`src/rtl/cpu_mem_pkg.sv`:
```
// rtl/cpu_mem_pkg.sv - shared widths, state encoding and strobe defaults for the MAR/MDR front end
package cpu_mem_pkg;

   localparam int ADDR_W        = 9;
   localparam int DATA_W        = 32;
   localparam int RD_CYCLES_DEF = 1;
   localparam int WR_CYCLES_DEF = 1;

   typedef enum logic [1:0] {
      IDLE = 2'd0,
      RD   = 2'd1,
      WR   = 2'd2,
      DONE = 2'd3
   } state_t;

   // Counter width able to hold max_cycles-1 while staying at least one bit wide
   function automatic int cnt_width(input int max_cycles);
      return (max_cycles < 2) ? 1 : $clog2(max_cycles + 1);
   endfunction

endpackage

```
`src/rtl/mem_access_ctrl_if.sv`:
```
// rtl/mem_access_ctrl_if.sv - CPU bus and RAM signal bundle for mem_access_ctrl
//  CPU side : bus_in, mar_ld, mdr_ld, rd_req, wr_req -> ctrl ; mdr_q, busy, done, proto_err <- ctrl
//  RAM side : ram_r, ram_w, ram_addr, ram_din <- ctrl ; ram_dout -> ctrl
//  slave  modport : the controller
//  master modport : the datapath/control unit plus RAM
interface mem_access_ctrl_if;
   import cpu_mem_pkg::*;

   logic [DATA_W-1:0] bus_in;
   logic              mar_ld;
   logic              mdr_ld;
   logic              rd_req;
   logic              wr_req;
   logic [DATA_W-1:0] mdr_q;
   logic              busy;
   logic              done;
   logic              proto_err;
   logic              ram_r;
   logic              ram_w;
   logic [ADDR_W-1:0] ram_addr;
   logic [DATA_W-1:0] ram_din;
   logic [DATA_W-1:0] ram_dout;

   modport slave (
      input  bus_in, mar_ld, mdr_ld, rd_req, wr_req, ram_dout,
      output mdr_q, busy, done, proto_err, ram_r, ram_w, ram_addr, ram_din
   );

   modport master (
      output bus_in, mar_ld, mdr_ld, rd_req, wr_req, ram_dout,
      input  mdr_q, busy, done, proto_err, ram_r, ram_w, ram_addr, ram_din
   );

endinterface

```
`src/rtl/mem_wait_counter.sv`:
```
// rtl/mem_wait_counter.sv - loadable down-counter timing how long a RAM strobe is held
//  clock, clear_n : clock and asynchronous active-low reset
//  i_load/i_load_val : load the count (has priority over decrement)
//  i_dec          : decrement, saturating at zero
//  o_zero         : count is zero
module mem_wait_counter #(
   parameter int CNT_W = 1
) (
   input  logic             clock,
   input  logic             clear_n,
   input  logic             i_load,
   input  logic [CNT_W-1:0] i_load_val,
   input  logic             i_dec,
   output logic             o_zero
);

   logic [CNT_W-1:0] r_cnt;

   always_ff @(posedge clock or negedge clear_n) begin
      if (!clear_n) begin
         r_cnt <= '0;
      end else if (i_load) begin
         r_cnt <= i_load_val;
      end else if (i_dec && (r_cnt != '0)) begin
         r_cnt <= r_cnt - 1'b1;
      end
   end

   assign o_zero = (r_cnt == '0);

endmodule

```
`src/rtl/mem_access_ctrl.sv`:
```
// rtl/mem_access_ctrl.sv - MAR/MDR front end running single read/write transactions on the RAM
//  clock, clear_n : clock and asynchronous active-low reset
//  bus (slave)    : CPU bus loads/requests, MDR/status back to CPU, RAM strobes/addr/data
//  RD_CYCLES / WR_CYCLES : cycles the read / write strobe is held (>=1)
module mem_access_ctrl
   import cpu_mem_pkg::*;
#(
   parameter int RD_CYCLES = RD_CYCLES_DEF,
   parameter int WR_CYCLES = WR_CYCLES_DEF
) (
   input  logic              clock,
   input  logic              clear_n,
   mem_access_ctrl_if.slave  bus
);

   localparam int MAX_CYC = (RD_CYCLES > WR_CYCLES) ? RD_CYCLES : WR_CYCLES;
   localparam int CNT_W   = cnt_width(MAX_CYC);
   localparam logic [CNT_W-1:0] RD_LOAD = CNT_W'(RD_CYCLES - 1);
   localparam logic [CNT_W-1:0] WR_LOAD = CNT_W'(WR_CYCLES - 1);

   state_t            r_state;
   state_t            w_state_nxt;
   logic [ADDR_W-1:0] r_mar;
   logic [DATA_W-1:0] r_mdr;
   logic              r_ram_r;
   logic              r_ram_w;
   logic              r_proto_err;

   logic              w_ram_r_nxt;
   logic              w_ram_w_nxt;
   logic              w_proto_err_nxt;
   logic              w_cnt_load;
   logic [CNT_W-1:0]  w_cnt_load_val;
   logic              w_cnt_dec;
   logic              w_cnt_zero;
   logic              w_mdr_cap;
   logic              w_idle;

   assign w_idle = (r_state == IDLE);

   mem_wait_counter #(
      .CNT_W (CNT_W)
   ) u_wait (
      .clock      (clock),
      .clear_n    (clear_n),
      .i_load     (w_cnt_load),
      .i_load_val (w_cnt_load_val),
      .i_dec      (w_cnt_dec),
      .o_zero     (w_cnt_zero)
   );

   always_comb begin
      w_state_nxt     = r_state;
      w_ram_r_nxt     = r_ram_r;
      w_ram_w_nxt     = r_ram_w;
      w_proto_err_nxt = 1'b0;
      w_cnt_load      = 1'b0;
      w_cnt_load_val  = RD_LOAD;
      w_cnt_dec       = 1'b0;
      w_mdr_cap       = 1'b0;
      case (r_state)
         IDLE: begin
            // Read wins a simultaneous request; the write is dropped and flagged
            if (bus.rd_req) begin
               w_state_nxt     = RD;
               w_ram_r_nxt     = 1'b1;
               w_cnt_load      = 1'b1;
               w_cnt_load_val  = RD_LOAD;
               w_proto_err_nxt = bus.wr_req;
            end else if (bus.wr_req) begin
               w_state_nxt    = WR;
               w_ram_w_nxt    = 1'b1;
               w_cnt_load     = 1'b1;
               w_cnt_load_val = WR_LOAD;
            end
         end
         RD: begin
            w_proto_err_nxt = bus.rd_req | bus.wr_req;
            if (w_cnt_zero) begin
               w_mdr_cap   = 1'b1;
               w_ram_r_nxt = 1'b0;
               w_state_nxt = DONE;
            end else begin
               w_cnt_dec = 1'b1;
            end
         end
         WR: begin
            w_proto_err_nxt = bus.rd_req | bus.wr_req;
            if (w_cnt_zero) begin
               w_ram_w_nxt = 1'b0;
               w_state_nxt = DONE;
            end else begin
               w_cnt_dec = 1'b1;
            end
         end
         DONE: begin
            w_proto_err_nxt = bus.rd_req | bus.wr_req;
            w_state_nxt     = IDLE;
         end
         default: begin
            w_ram_r_nxt = 1'b0;
            w_ram_w_nxt = 1'b0;
            w_state_nxt = IDLE;
         end
      endcase
   end

   always_ff @(posedge clock or negedge clear_n) begin
      if (!clear_n) begin
         r_state     <= IDLE;
         r_ram_r     <= 1'b0;
         r_ram_w     <= 1'b0;
         r_proto_err <= 1'b0;
      end else begin
         r_state     <= w_state_nxt;
         r_ram_r     <= w_ram_r_nxt;
         r_ram_w     <= w_ram_w_nxt;
         r_proto_err <= w_proto_err_nxt;
      end
   end

   // MAR/MDR only load in IDLE so the RAM sees stable addr/din for the whole strobe
   always_ff @(posedge clock or negedge clear_n) begin
      if (!clear_n) begin
         r_mar <= '0;
      end else if (w_idle && bus.mar_ld) begin
         r_mar <= bus.bus_in[ADDR_W-1:0];
      end
   end

   always_ff @(posedge clock or negedge clear_n) begin
      if (!clear_n) begin
         r_mdr <= '0;
      end else if (w_mdr_cap) begin
         r_mdr <= bus.ram_dout;
      end else if (w_idle && bus.mdr_ld) begin
         r_mdr <= bus.bus_in;
      end
   end

   assign bus.mdr_q     = r_mdr;
   assign bus.busy      = !w_idle;
   assign bus.done      = (r_state == DONE);
   assign bus.proto_err = r_proto_err;
   assign bus.ram_r     = r_ram_r;
   assign bus.ram_w     = r_ram_w;
   assign bus.ram_addr  = r_mar;
   assign bus.ram_din   = r_mdr;

endmodule
```
`src/flat_wrapper.sv`:
```
// flat-port wrapper written by rule: the top's interface ports become plain ports
module mem_access_ctrl_flat import cpu_mem_pkg::*;
#(
   parameter int RD_CYCLES = RD_CYCLES_DEF,
   parameter int WR_CYCLES = WR_CYCLES_DEF
)
  (clock, clear_n, bus_bus_in, bus_mar_ld, bus_mdr_ld, bus_rd_req, bus_wr_req, bus_ram_dout, bus_mdr_q, bus_busy, bus_done, bus_proto_err, bus_ram_r, bus_ram_w, bus_ram_addr, bus_ram_din);
  mem_access_ctrl_if bus_i ();
  input  logic clock;
  input  logic clear_n;
  input wire logic [$bits(bus_i.bus_in)-1:0] bus_bus_in;
  input wire logic [$bits(bus_i.mar_ld)-1:0] bus_mar_ld;
  input wire logic [$bits(bus_i.mdr_ld)-1:0] bus_mdr_ld;
  input wire logic [$bits(bus_i.rd_req)-1:0] bus_rd_req;
  input wire logic [$bits(bus_i.wr_req)-1:0] bus_wr_req;
  input wire logic [$bits(bus_i.ram_dout)-1:0] bus_ram_dout;
  output wire logic [$bits(bus_i.mdr_q)-1:0] bus_mdr_q;
  output wire logic [$bits(bus_i.busy)-1:0] bus_busy;
  output wire logic [$bits(bus_i.done)-1:0] bus_done;
  output wire logic [$bits(bus_i.proto_err)-1:0] bus_proto_err;
  output wire logic [$bits(bus_i.ram_r)-1:0] bus_ram_r;
  output wire logic [$bits(bus_i.ram_w)-1:0] bus_ram_w;
  output wire logic [$bits(bus_i.ram_addr)-1:0] bus_ram_addr;
  output wire logic [$bits(bus_i.ram_din)-1:0] bus_ram_din;
  assign bus_i.bus_in = bus_bus_in;
  assign bus_i.mar_ld = bus_mar_ld;
  assign bus_i.mdr_ld = bus_mdr_ld;
  assign bus_i.rd_req = bus_rd_req;
  assign bus_i.wr_req = bus_wr_req;
  assign bus_i.ram_dout = bus_ram_dout;
  assign bus_mdr_q = bus_i.mdr_q;
  assign bus_busy = bus_i.busy;
  assign bus_done = bus_i.done;
  assign bus_proto_err = bus_i.proto_err;
  assign bus_ram_r = bus_i.ram_r;
  assign bus_ram_w = bus_i.ram_w;
  assign bus_ram_addr = bus_i.ram_addr;
  assign bus_ram_din = bus_i.ram_din;
  mem_access_ctrl #(.RD_CYCLES(RD_CYCLES), .WR_CYCLES(WR_CYCLES)) u_core (.clock(clock), .clear_n(clear_n), .bus(bus_i));
endmodule
```
`config.mk`:
```
export PLATFORM = ihp-sg13g2
export DESIGN_NAME = mem_access_ctrl_flat
export DESIGN_NICKNAME = d
export VERILOG_FILES = /design/src/rtl/cpu_mem_pkg.sv /design/src/rtl/mem_access_ctrl_if.sv /design/src/rtl/mem_wait_counter.sv /design/src/rtl/mem_access_ctrl.sv /design/src/flat_wrapper.sv
export SDC_FILE = /design/constraint.sdc
export NUM_CORES = 1
export LEC_CHECK = 0
export ABC_CLOCK_PERIOD_IN_PS = 1200
export BUFFER_PORTS_ARGS = -buffer_cell sg13g2_buf_1
export CAP_MARGIN = 30
export CORE_MARGIN = 20
export CORE_UTILIZATION = 40
export DETAILED_ROUTE_END_ITERATION = 10
export PLACE_DENSITY = 0.72
export SLEW_MARGIN = 0
export SYNTH_ARGS = -nofsm -noshare
export SYNTH_HDL_FRONTEND = slang
export SYNTH_HIERARCHICAL = 1
export SYNTH_SLANG_ARGS = --single-unit
```
`constraint.sdc`:
```
create_clock -name clock -period 1.2 [get_ports clock]
set_input_delay 0.24 -clock clock [delete_from_list [all_inputs] [get_ports clock]]
set_output_delay 0.24 -clock clock [all_outputs]
set_load 0.05 [all_outputs]
```
# Word level (Yosys, flattened, before mapping)
# Index checks and enable logic that the tools add are counted.
[word_totals]
reg_bits = 47
out_inout_bits = 78
in_bits = 70
wordCells = 56
[op_classes]
n_mux = 23
addsub = 1
n_bitwise = 1
eq_ne = 10
n_reduce_logical = 14
[ops]
columns = ["cell", "n"]
rows = [
  ["32-bit 2-to-1 mux", 2],
  ["1-bit 2-to-1 mux", 14],
  ["2-bit != test (second input constant)", 6],
  ["2-bit nonzero test", 4],
  ["2-bit 2-to-1 mux", 3],
  ["1-bit one-hot mux with 2 select lines", 3],
  ["2-bit one-hot mux with 3 select lines", 1],
  ["2-bit == test (second input constant)", 2],
  ["4-bit AND reduction", 1],
  ["1-bit logical AND", 3],
  ["3-bit != test (second input constant)", 1],
  ["3-bit AND reduction", 1],
  ["3-bit OR reduction", 1],
  ["2-bit by 1-bit == test with 1-bit output (second input constant)", 1],
  ["2-bit zero test", 1],
  ["2-bit AND reduction", 1],
  ["2-bit OR reduction", 1],
  ["1-bit zero test", 1],
  ["1-bit OR", 1],
  ["1-bit subtractor (second input constant)", 1],
]

# Logic depth before layout (Yosys ltp)
# Gate-level depths: netlist of run 1.
[logic_depth]
depth_word = 6
mapped_depth = 7
mapped_depth_nobuf = 5

# Cells and area by module
# The synthesis of run 1 kept the hierarchy.
[by_module_without_submodules]
columns = ["module", "area_per_inst_um2", "seq_area_each_um2", "instances", "cells_each"]
rows = [
  ["mem_access_ctrl", 4375.1, 2253.5, 1, 270],
  ["mem_wait_counter", 79.8, 49.0, 1, 5],
]

# Worst setup path after synthesis of run 1
# No wires, ideal clock.
[synth_timing]
kind = "register -> register"
from = "reg u_core.r_state[0]"
to = "reg u_core.u_wait.r_cnt"
path_slack_ns = 0.304
path_stages_with_launch = 7
t_arrival_ns = 0.773
t_required_ns = 1.078
synth_period_minus_slack_ns = 0.896
setup_time_ns = 0.122
path_buffers = 1
path_cell_list = "dfrbpq_1 > buf_4 > nor2_2 > inv_1 > a21oi_1 > nand2b_1 > o21ai_1"
[synth_between]
word_cells_on_any_way = 9
cone_classes = "eq/ne: 2; mux: 3; reduce/logical: 4"
[synth_rtl]
columns = ["element", "line", "rtl"]
rows = [
  ["start, declared", "mem_access_ctrl.sv:21", "state_t r_state;"],
  ["start signal, assigned", "mem_access_ctrl.sv:115", "r_state <= w_state_nxt;"],
  ["2-bit zero test (*)", "mem_access_ctrl.sv:61", "case (r_state)"],
  ["1-bit 2-to-1 mux (*)", "mem_access_ctrl.sv:61", ""],
  ["named net u_core.w_cnt_load", "mem_access_ctrl.sv:32", "logic w_cnt_load;"],
  ["1-bit 2-to-1 mux or 2-bit nonzero test (tied branches)", "--", ""],
  ["end signal, assigned", "mem_wait_counter.sv:23", "r_cnt <= i_load_val;"],
  ["end signal, assigned", "mem_wait_counter.sv:25", "r_cnt <= r_cnt - 1'b1;"],
  ["end, declared", "mem_wait_counter.sv:17", "logic [CNT_W-1:0] r_cnt;"],
]
# Mark *: on every way through the listed nets, which the timed path passes. The rest lies on a longest branch.
# A chain may end at the register's enable or synchronous reset.

# Worst setup path after layout of run 1
[layout_timing]
from = "reg u_core.r_state[0]"
to = "out bus_busy"
[layout_between]
elab_chain_len = 2
[layout_rtl]
columns = ["element", "line", "rtl"]
rows = [
  ["2-bit zero test", "mem_access_ctrl.sv:39", "assign w_idle = (r_state == IDLE);"],
  ["1-bit zero test", "mem_access_ctrl.sv:142", "assign bus.busy = !w_idle;"],
  ["end, declared", "flat_wrapper.sv:18", "output wire logic [$bits(bus_i.busy)-1:0] bus_busy;"],
]
# Every way passes these cells.

==> results of run 1 <==
[layer usage]
metal / global-route usage (%) / up-vias / share of wire [%]
Metal5: 0 / - / 0
Metal4: 0.173 / 0 / 1.4
Metal3: 12.1 / 29 / 45
Metal2: 19.1 / 1054 / 53
Metal1: - / 1231 / -
[cell type report]
class | instances | area [um2] | share of cell area (%)
Sequential cell | 47 | 2300 | 41.2
Multi-Input combinational cell | 137 | 1490 | 26.6
Timing Repair Buffer | 187 | 1460 | 26.0
Inverter | 37 | 201 | 3.60
Clock buffer | 9 | 131 | 2.34
Tie cell | 1 | 7.26 | 0.130
Clock inverter | 1 | 5.44 | 0.0973
[synth_stat cells, drive strengths merged]
library cell and instances:
mux2 9, dfrbpq 47, buf 53, nor2b 1
a22oi 32, nor2 4, nor3 3, tielo 1
a21oi 9, inv 37, and2 4, o21ai 36
xnor2 1, nand2 4, nand3b 30, nand2b 3
a21o 1
[worst max-delay path by stage]
| stage | from | to | cells past startpoint |
|---|---|---|---|
| 6_report | u_core/r_state[0]$_DFFE_PN0P_ | bus_busy | 3 |
| 5_1_grt | u_core/r_state[0]$_DFFE_PN0P_ | bus_busy | 3 |
| 4_1_cts | u_core/r_state[0]$_DFFE_PN0P_ | bus_done | 3 |
| 3_5_place_dp | bus_mdr_ld | u_core/bus.mdr_q[30]$_DFFE_PN0P_ | 6 |
| 3_3_place_gp | bus_mdr_ld | u_core/bus.mdr_q[21]$_DFFE_PN0P_ | 6 |
| 2_1_floorplan | u_core/r_state[0]$_DFFE_PN0P_ | u_core/u_wait/r_cnt$_DFFE_PN0P_ | 6 |
[repair_timing]
action | CTS | global route
setup endpoints to repair | 0 | 2
hold buffers | 0 | 0
resized for setup | 0 | 2
[kinds of logic after synthesis]
| family | share of synthesized area [%] |
|---|---|
| buffers and inverters | 14.7 |
| AOI/OAI and AO/OA | 17.2 |
| and+or+nand+nor | 12.2 |
| DFF | 51.7 |
| muxes | 3.67 |
| xor gates and xnor gates | 0.326 |
| other | 0.163 |
[power breakdown]
part | switching (uW) | internal [uW]
Clock | 322 | 278
Sequential | 311 | 3170
Combinational | 3410 | 1180
Total | 4040 | 4620
[state kept, by name, indices dropped and copies added (netlist names)]
name                  flops
u_core/bus.mdr_q         32
u_core/bus.ram_addr       9
u_core/r_state            2
u_core/bus.proto_err      1
u_core/bus.ram_r          1
u_core/bus.ram_w          1
u_core/u_wait/r_cnt       1
[per-stage QoR]
step | instance area (um2) | power (uW)
after floorplan | 4460 | 7080
after global placement | 5450 | 8020
after detailed placement | 5450 | 8110
after CTS | 5590 | 8720
after global routing | 5590 | 9120
final | 5590 | 8660
==> results.json, run 1 <==
{
  "status": "completed",
  "wl_per_cell_um": 27.9,
  "vdd_drop_max_v": 0.0115,
  "grt_pass1_vias": 2511,
  "dr.pass1.iters": 4,
  "dr_wl_metal3_mm": 5.31,
  "clk_latency_ns": 0.23,
  "syn_inst": 275,
  "rsz0062_at_grt": "no",
  "ys_warn_count": 5,
  "arrival_ns": 0.87,
  "grt_max_degree": 9,
  "tightest_slew_ns": 0.234,
  "grt_usage_pct": 7.61,
  "r2r_end": "u_core/bus.mdr_q[20]$_DFFE_PN0P_",
  "cts_tree": "built",
  "layout_common_cells": "buf_1 (173), dfrbpq_1 (47), inv_1 (38)",
  "period_minus_slack_ns": 1.11,
  "slew_violations": 0,
  "gp_congestion": 0.575,
  "startpoint_type": "flip-flop",
  "required_ns": 0.96,
  "yosys.area.top_type": "dfrbpq_1",
  "setup_slack_ns": 0.0867,
  "vias_per_cell": 5.52,
  "crit_chain": "nor2_2 -> inv_1 -> buf_8",
  "portBuffers": 147,
  "synth_area_leaders": "dfrbpq_1 (52%), nand3b_1 (8.6%), a22oi_1 (7.8%), o21ai_1 (7.3%), buf_1 (7.2%)",
  "drcViolationCount": 0,
  "final_common_cell": "buf_1",
  "fin_crit_sh_pct": 92.8,
  "rows": 27,
  "postCtsSetupBuffers": 0,
  "hpwl_mm": 9.88,
  "core-area_mm2": 0.0107,
  "finalSetupTns_ns": 0,
  "crit_family": "buffers and inverters",
  "dp_slack_ns": 0.131,
  "well_tap_count": 0,
  "critPathKind": "reg2out",
  "dp_cells": 409,
  "postLayoutCoreUtil_pct": 52.1,
  "cpPeakStageDelay_ns": 0.24,
  "rr_startpoint": "u_core/u_wait/r_cnt$_DFFE_PN0P_",
  "syn_area_mm2": 0.00446,
  "io_pins": 148,
  "yosysSeqAreaShare_pct": 51.7,
  "htreeDepth": 3,
  "skew_ns": 0.00257,
  "synth_nets": 345,
  "synth_area_per_cell_um2": 16.2,
  "cp_max_fo": 8,
  "drt-total-wl_mm": 11.7,
  "whs_endpoint": "u_core/bus.ram_addr[7]$_DFFE_PN0P_",
  "die_w_um": 146,
  "maxCapViolations": 0,
  "synth_cell_types": 21,
  "max_freq_mhz": 898,
  "hp-start": "bus_bus_in[7]",
  "wl_metal4_um": 169,
  "stdcell_count": 419,
  "holdCritPathClass": "in2reg",
  "clockBufferDepth": 2,
  "path_clk_slew_ns": 0.04,
  "relSlewSlack_pct": 90.6,
  "overflow": 0,
  "cts_root_buffer": "buf_4",
  "slowest_stage": "dfrbpq_1",
  "cts.sink_count": 47,
  "power_per_cell_area_mw_per_mm2": 1550,
  "reg2reg_depth": 6,
  "end_kind": "output pin",
  "leakage_uw": 0.352,
  "nets": 490,
  "dr.first_iter.drc_count": 134,
  "synth-seq-cells": 47,
  "fill_cells": 619,
  "area_growth_syn_to_layout_pct": 25.5,
  "drive_gt1_share_pct": 5.73,
  "ant_nets": 0,
  "initial_utilization_pct": 41.5,
  "grt_pass1_wl_mm": 17.8,
  "via_count": 2314,
  "synth_top_cell_area_share_pct": 51.7,
  "diodes": 0,
  "finalSetupViolCount": 0,
  "worst-path-buf-inv": 2,
  "finalHoldViolations": 0,
  "die-area_mm2": 0.0212,
  "drv_fanout": 0,
  "antenna_found_initial": 0,
  "drt-metal2-wl_mm": 6.21,
  "numCtsBuffers": 9,
  "die_y_um": 146,
  "hold_depth": 2,
  "fin_hold_ws_ns": 0.212,
  "reg2reg_slack_ns": 0.15
}
(Power assumes the default switching activity.)
==> run 2: changes to the inputs <==
Settings changed: ABC_CLOCK_PERIOD_IN_PS 1200 to 1300.
Clock period 1.2 ns to 1.3 ns, I/O delays scaled along.
==> run 2 against run 1 <==
Compared with the run above:
- combinational power is 8.9% lower
- non-clock buffer count down 4
- critical path type unchanged
- global-route usage shrank 0.35 points
==> results.json, run 2 (same netlist as run 1, synthesis figures left out) <==
{
  "slowest_stage": "dfrbpq_1",
  "fin_hold_ws_ns": 0.232,
  "die_w_um": 146,
  "clk_latency_ns": 0.23,
  "die_y_um": 146,
  "p_int_uw": 4240,
  "cp_max_fo": 6,
  "dr.first_iter.drc_count": 108,
  "cts_root_buffer": "buf_4",
  "final_cell_area_mm2": 0.00556,
  "core-area_mm2": 0.0107,
  "hpwl_mm": 9.58,
  "dr.pass1.iters": 4,
  "clockPowerShare_pct": 7.1,
  "status": "completed",
  "area_growth_syn_to_layout_pct": 24.9,
  "skew_ns": 0.00717,
  "vdd_drop_max_v": 0.0100,
  "period_minus_slack_ns": 1.17,
  "max_freq_mhz": 854,
  "cts_tree": "built",
  "postPlaceCellArea_mm2": 0.00543,
  "tightest_slew_ns": 0.254,
  "grt_usage_pct": 7.26,
  "cpPeakStageDelay_ns": 0.22,
  "wl_per_cell_um": 27.2,
  "grt_pass1_wl_mm": 17.2,
  "grt_max_degree": 9,
  "path_clk_slew_ns": 0.05,
  "grt_pass1_vias": 2470,
  "crit_chain": "buf_2 -> buf_1 -> and2_1 -> buf_8",
  "drive_gt1_share_pct": 5.06,
  "maxCapViolations": 0,
  "finalSetupViolCount": 0,
  "postCtsSetupBuffers": 0,
  "switchingPower_uw": 3700,
  "initial_utilization_pct": 41.5,
  "end_kind": "output pin",
  "antenna_found_initial": 0,
  "ant_nets": 0,
  "required_ns": 1.04,
  "htreeDepth": 3,
  "drt-total-wl_mm": 11.3,
  "leakage_uw": 0.350,
  "arrival_ns": 0.91,
  "nets": 486,
  "startpoint_type": "flip-flop",
  "drcViolationCount": 0,
  "portBuffers": 147,
  "gp_congestion": 0.574,
  "overflow": 0,
  "postLayoutCoreUtil_pct": 51.9,
  "drv_fanout": 0,
  "combPwrFrac_pct": 52.7,
  "clockBufferDepth": 2,
  "die-area_mm2": 0.0212,
  "well_tap_count": 0,
  "rsz0062_at_grt": "no",
  "io_pins": 148,
  "power_per_cell_area_mw_per_mm2": 1430,
  "fin_crit_sh_pct": 90.1,
  "largest_reg_flops": 32,
  "diodes": 0,
  "vias_per_cell": 5.43,
  "rows": 27,
  "via_count": 2254,
  "finalHoldViolations": 0,
  "slew_violations": 0,
  "finalSetupTns_ns": 0,
  "final_common_cell": "buf_1",
  "layout_common_cells": "buf_1 (172), dfrbpq_1 (47), inv_1 (38)",
  "cts.sink_count": 47,
  "power_frac_seq_pct": 40.3,
  "holdCritPathClass": "in2reg",
  "critPathKind": "reg2out",
  "switching_share_pct": 46.6,
  "relSlewSlack_pct": 89.9,
  "numCtsBuffers": 9
}
## run 2: final cells by class
type | instances | area [um2]
fill | 637 | 5160
sequential | 47 | 2300
timing repair buffer | 183 | 1430
tie | 1 | 7.26
clock buffer | 9 | 131
clock inverter | 1 | 5.44
multi-input combinational | 137 | 1490
inverter | 37 | 201
## run 2: metrics by stage
stage | cells | setup WS, ns | power (uW)
2_1_floorplan | 275 | 0.386 | 6540
3_3_place_gp | 405 | 0.226 | 7340
3_5_place_dp | 405 | 0.166 | 7430
4_1_cts | 415 | 0.0448 | 8000
5_1_grt | 415 | 0.0321 | 8360
6_report | 415 | 0.129 | 7940
## run 2: worst max-delay path, delay by kind of cell, from the launching register on
kind / cells / cell delay, ns
buffers and inverters: 3 / 0.34
AND/OR/NAND/NOR: 1 / 0.12
flip-flops: 1 / 0.22
## run 2: path summary, 6_finish.rpt
kind / slack (ns) / depth (start not counted) / startpoint / to
setup / recovery: 0.13 / 4 / u_core/r_state[0]$_DFFE_PN0P_ / bus_done
max in group asynchronous: 0.64 / 2 / clear_n / u_core/bus.mdr_q[21]$_DFFE_PN0P_
hold reg to reg: 0.31 / 2 / u_core/u_wait/r_cnt$_DFFE_PN0P_ / u_core/u_wait/r_cnt$_DFFE_PN0P_
min in group asynchronous: 0.38 / 1 / clear_n / u_core/bus.ram_w$_DFFE_PN0P_
hold / removal: 0.23 / 2 / bus_bus_in[5] / u_core/bus.ram_addr[5]$_DFFE_PN0P_
setup reg to reg: 0.15 / 6 / u_core/u_wait/r_cnt$_DFFE_PN0P_ / u_core/bus.mdr_q[25]$_DFFE_PN0P_
## run 2: per-layer routing
layer,GRT usage (%),vias to the layer above,share of wire [%],wire length (um)
Metal1,-,1218,-,-
Metal2,17.9,1005,54,6090
Metal3,11.8,31,45,5070
Metal4,0,0,1.1,126
Metal5,0,-,0,0
## run 2: what timing repair did
action                                  CTS  global route
endpoints found under the setup margin    0             1
hold buffers                              0             0
gates resized for setup                   0             1
## run 2: power groups by stage
stage          Sequential (uW)  Combinational, uW  Clock, uW
6_report                  3200               4180        561
5_1_grt                   3260               4470        631
4_1_cts                   3210               4210        584
3_5_place_dp              3230               4200          0
3_3_place_gp              3210               4130          0
2_1_floorplan             4230               2310          0
==> run 3: changes to the inputs <==
Settings changed: CORE_UTILIZATION 40 to 50, PLACE_DENSITY 0.72 to 0.87.
==> run 3 against run 2 <==
Compared with the run above:
- hold slack lost 0.019 ns
- routed wire length up 4.3%
- sequential power barely moved
- final cell count is 0.24% lower
- largest cell class unchanged
- critical path type unchanged
- count of clock-buffer cells in the layout unchanged
- via count rose by 1.0%
- clock power grew 3.6%
- worst setup slack better by 0.017 ns
- register-to-register slack improved by 0.03 ns
==> results.json, run 3 (same netlist as run 1, synthesis figures left out) <==
{
  "status": "completed",
  "crit_chain": "buf_1 -> and2_1 -> buf_8",
  "drt-total-wl_mm": 11.8,
  "hpwl_mm": 9.78,
  "cpPeakStageDelay_ns": 0.23,
  "rows": 24,
  "fin_crit_sh_pct": 88.8,
  "gp_congestion": 0.566,
  "grt_pass1_wl_mm": 17.3,
  "antenna_found_initial": 0,
  "slew_violations": 0,
  "clockBufferDepth": 2,
  "numCtsBuffers": 9,
  "fin_hold_ws_ns": 0.213,
  "grt_pass1_vias": 2399,
  "drive_gt1_share_pct": 4.11,
  "grt_max_degree": 9,
  "initial_utilization_pct": 52.2,
  "drcViolationCount": 0,
  "via_count": 2277,
  "dr.pass1.iters": 4,
  "drv_fanout": 0,
  "htreeDepth": 3,
  "max_freq_mhz": 866,
  "dr.first_iter.drc_count": 107,
  "die_y_um": 134,
  "skew_ns": 0.0100,
  "rsz0062_at_grt": "no",
  "vias_per_cell": 5.50,
  "relSlewSlack_pct": 90.5,
  "largest_reg_flops": 32,
  "cp_max_fo": 8,
  "arrival_ns": 0.89,
  "power_per_cell_area_mw_per_mm2": 1440,
  "overflow": 0,
  "cts_tree": "built",
  "slowest_stage": "dfrbpq_1",
  "finalSetupViolCount": 0,
  "critPathKind": "reg2out",
  "vdd_drop_max_v": 0.0114,
  "tightest_slew_ns": 0.239,
  "portBuffers": 147,
  "startpoint_type": "flip-flop",
  "io_pins": 148,
  "finalPower_uw": 7950,
  "nets": 485,
  "finalSetupTns_ns": 0,
  "end_kind": "output pin",
  "cts_root_buffer": "buf_4",
  "leakage_uw": 0.216,
  "grt_usage_pct": 8.99,
  "period_minus_slack_ns": 1.15,
  "required_ns": 1.04,
  "holdCritPathClass": "in2reg",
  "wl_per_cell_um": 28.4,
  "core-area_mm2": 0.00853,
  "path_clk_slew_ns": 0.05,
  "postCtsHoldBufs": 0,
  "die-area_mm2": 0.0181,
  "finalHoldViolations": 0,
  "clk_latency_ns": 0.23,
  "dp_cells": 404,
  "area_growth_syn_to_layout_pct": 23.7,
  "ant_nets": 0,
  "well_tap_count": 0,
  "diodes": 0,
  "postPlaceCellArea_mm2": 0.00538,
  "cts.sink_count": 47,
  "maxCapViolations": 0,
  "final_common_cell": "buf_1",
  "stdcell_count": 414,
  "postCtsSetupBuffers": 0,
  "layout_common_cells": "buf_1 (175), dfrbpq_1 (47), inv_1 (38)",
  "die_w_um": 134,
  "cts-resized-gates": 0,
  "final_cell_area_mm2": 0.00551
}
==> run 3: cell types whose count changed in the layout (fill, tap and decap cells not counted), sizes merged <==
cell	delta
buf	-1
==> run 3: where the power goes <==
group          total [uW]  switching (uW)  internal (uW)
combinational        4170            3150           1030
clock                 581             324            257
sequential           3200             277           2920
==> run 3: per-layer routing <==
| layer | GRT usage [%] | up-vias | share of wire [%] | wire length [um] |
|---|---|---|---|---|
| Metal1 | - | 1214 | - | - |
| Metal2 | 23.0 | 1030 | 54 | 6350 |
| Metal3 | 14.1 | 33 | 45 | 5270 |
| Metal4 | 0 | 0 | 1.3 | 152 |
| Metal5 | 0 | - | 0 | 0 |
==> run 3: stage by stage <==
step / setup slack (ns) / util, %
2_1_floorplan: 0.386 / -
3_3_place_gp: 0.219 / 63.0
3_5_place_dp: 0.144 / 63.0
4_1_cts: 0.142 / 64.6
5_1_grt: 0.0872 / 64.6
6_report: 0.146 / 64.6
==> run 3: final cells by class <==
class	instances	area, um2
Clock buffer	9	131
Clock inverter	1	5.44
Fill cell	466	3020
Inverter	37	201
Multi-Input combinational cell	137	1490
Sequential cell	47	2300
Tie cell	1	7.26
Timing Repair Buffer	182	1380
==> run 3: final timing paths <==
kind	end	start	slack, ns	depth (start not counted)
worst max-delay path	bus_done	u_core/r_state[1]$_DFFE_PN0P_	0.15	3
worst min-delay path	u_core/bus.mdr_q[4]$_DFFE_PN0P_	bus_ram_dout[4]	0.21	3
worst max register to register	u_core/bus.mdr_q[26]$_DFFE_PN0P_	u_core/r_state[0]$_DFFE_PN0P_	0.18	5
worst min register to register	u_core/bus.mdr_q[6]$_DFFE_PN0P_	u_core/bus.mdr_q[6]$_DFFE_PN0P_	0.31	2
max in group asynchronous	u_core/bus.mdr_q[20]$_DFFE_PN0P_	clear_n	0.67	3
min in group asynchronous	u_core/bus.ram_w$_DFFE_PN0P_	clear_n	0.42	2
==> run 3: critical path, delay by kind of cell, from the launching register on <==
family	cells	cell delay (ns)
flops	1	0.23
buf+inv	2	0.28
simple gates	1	0.15
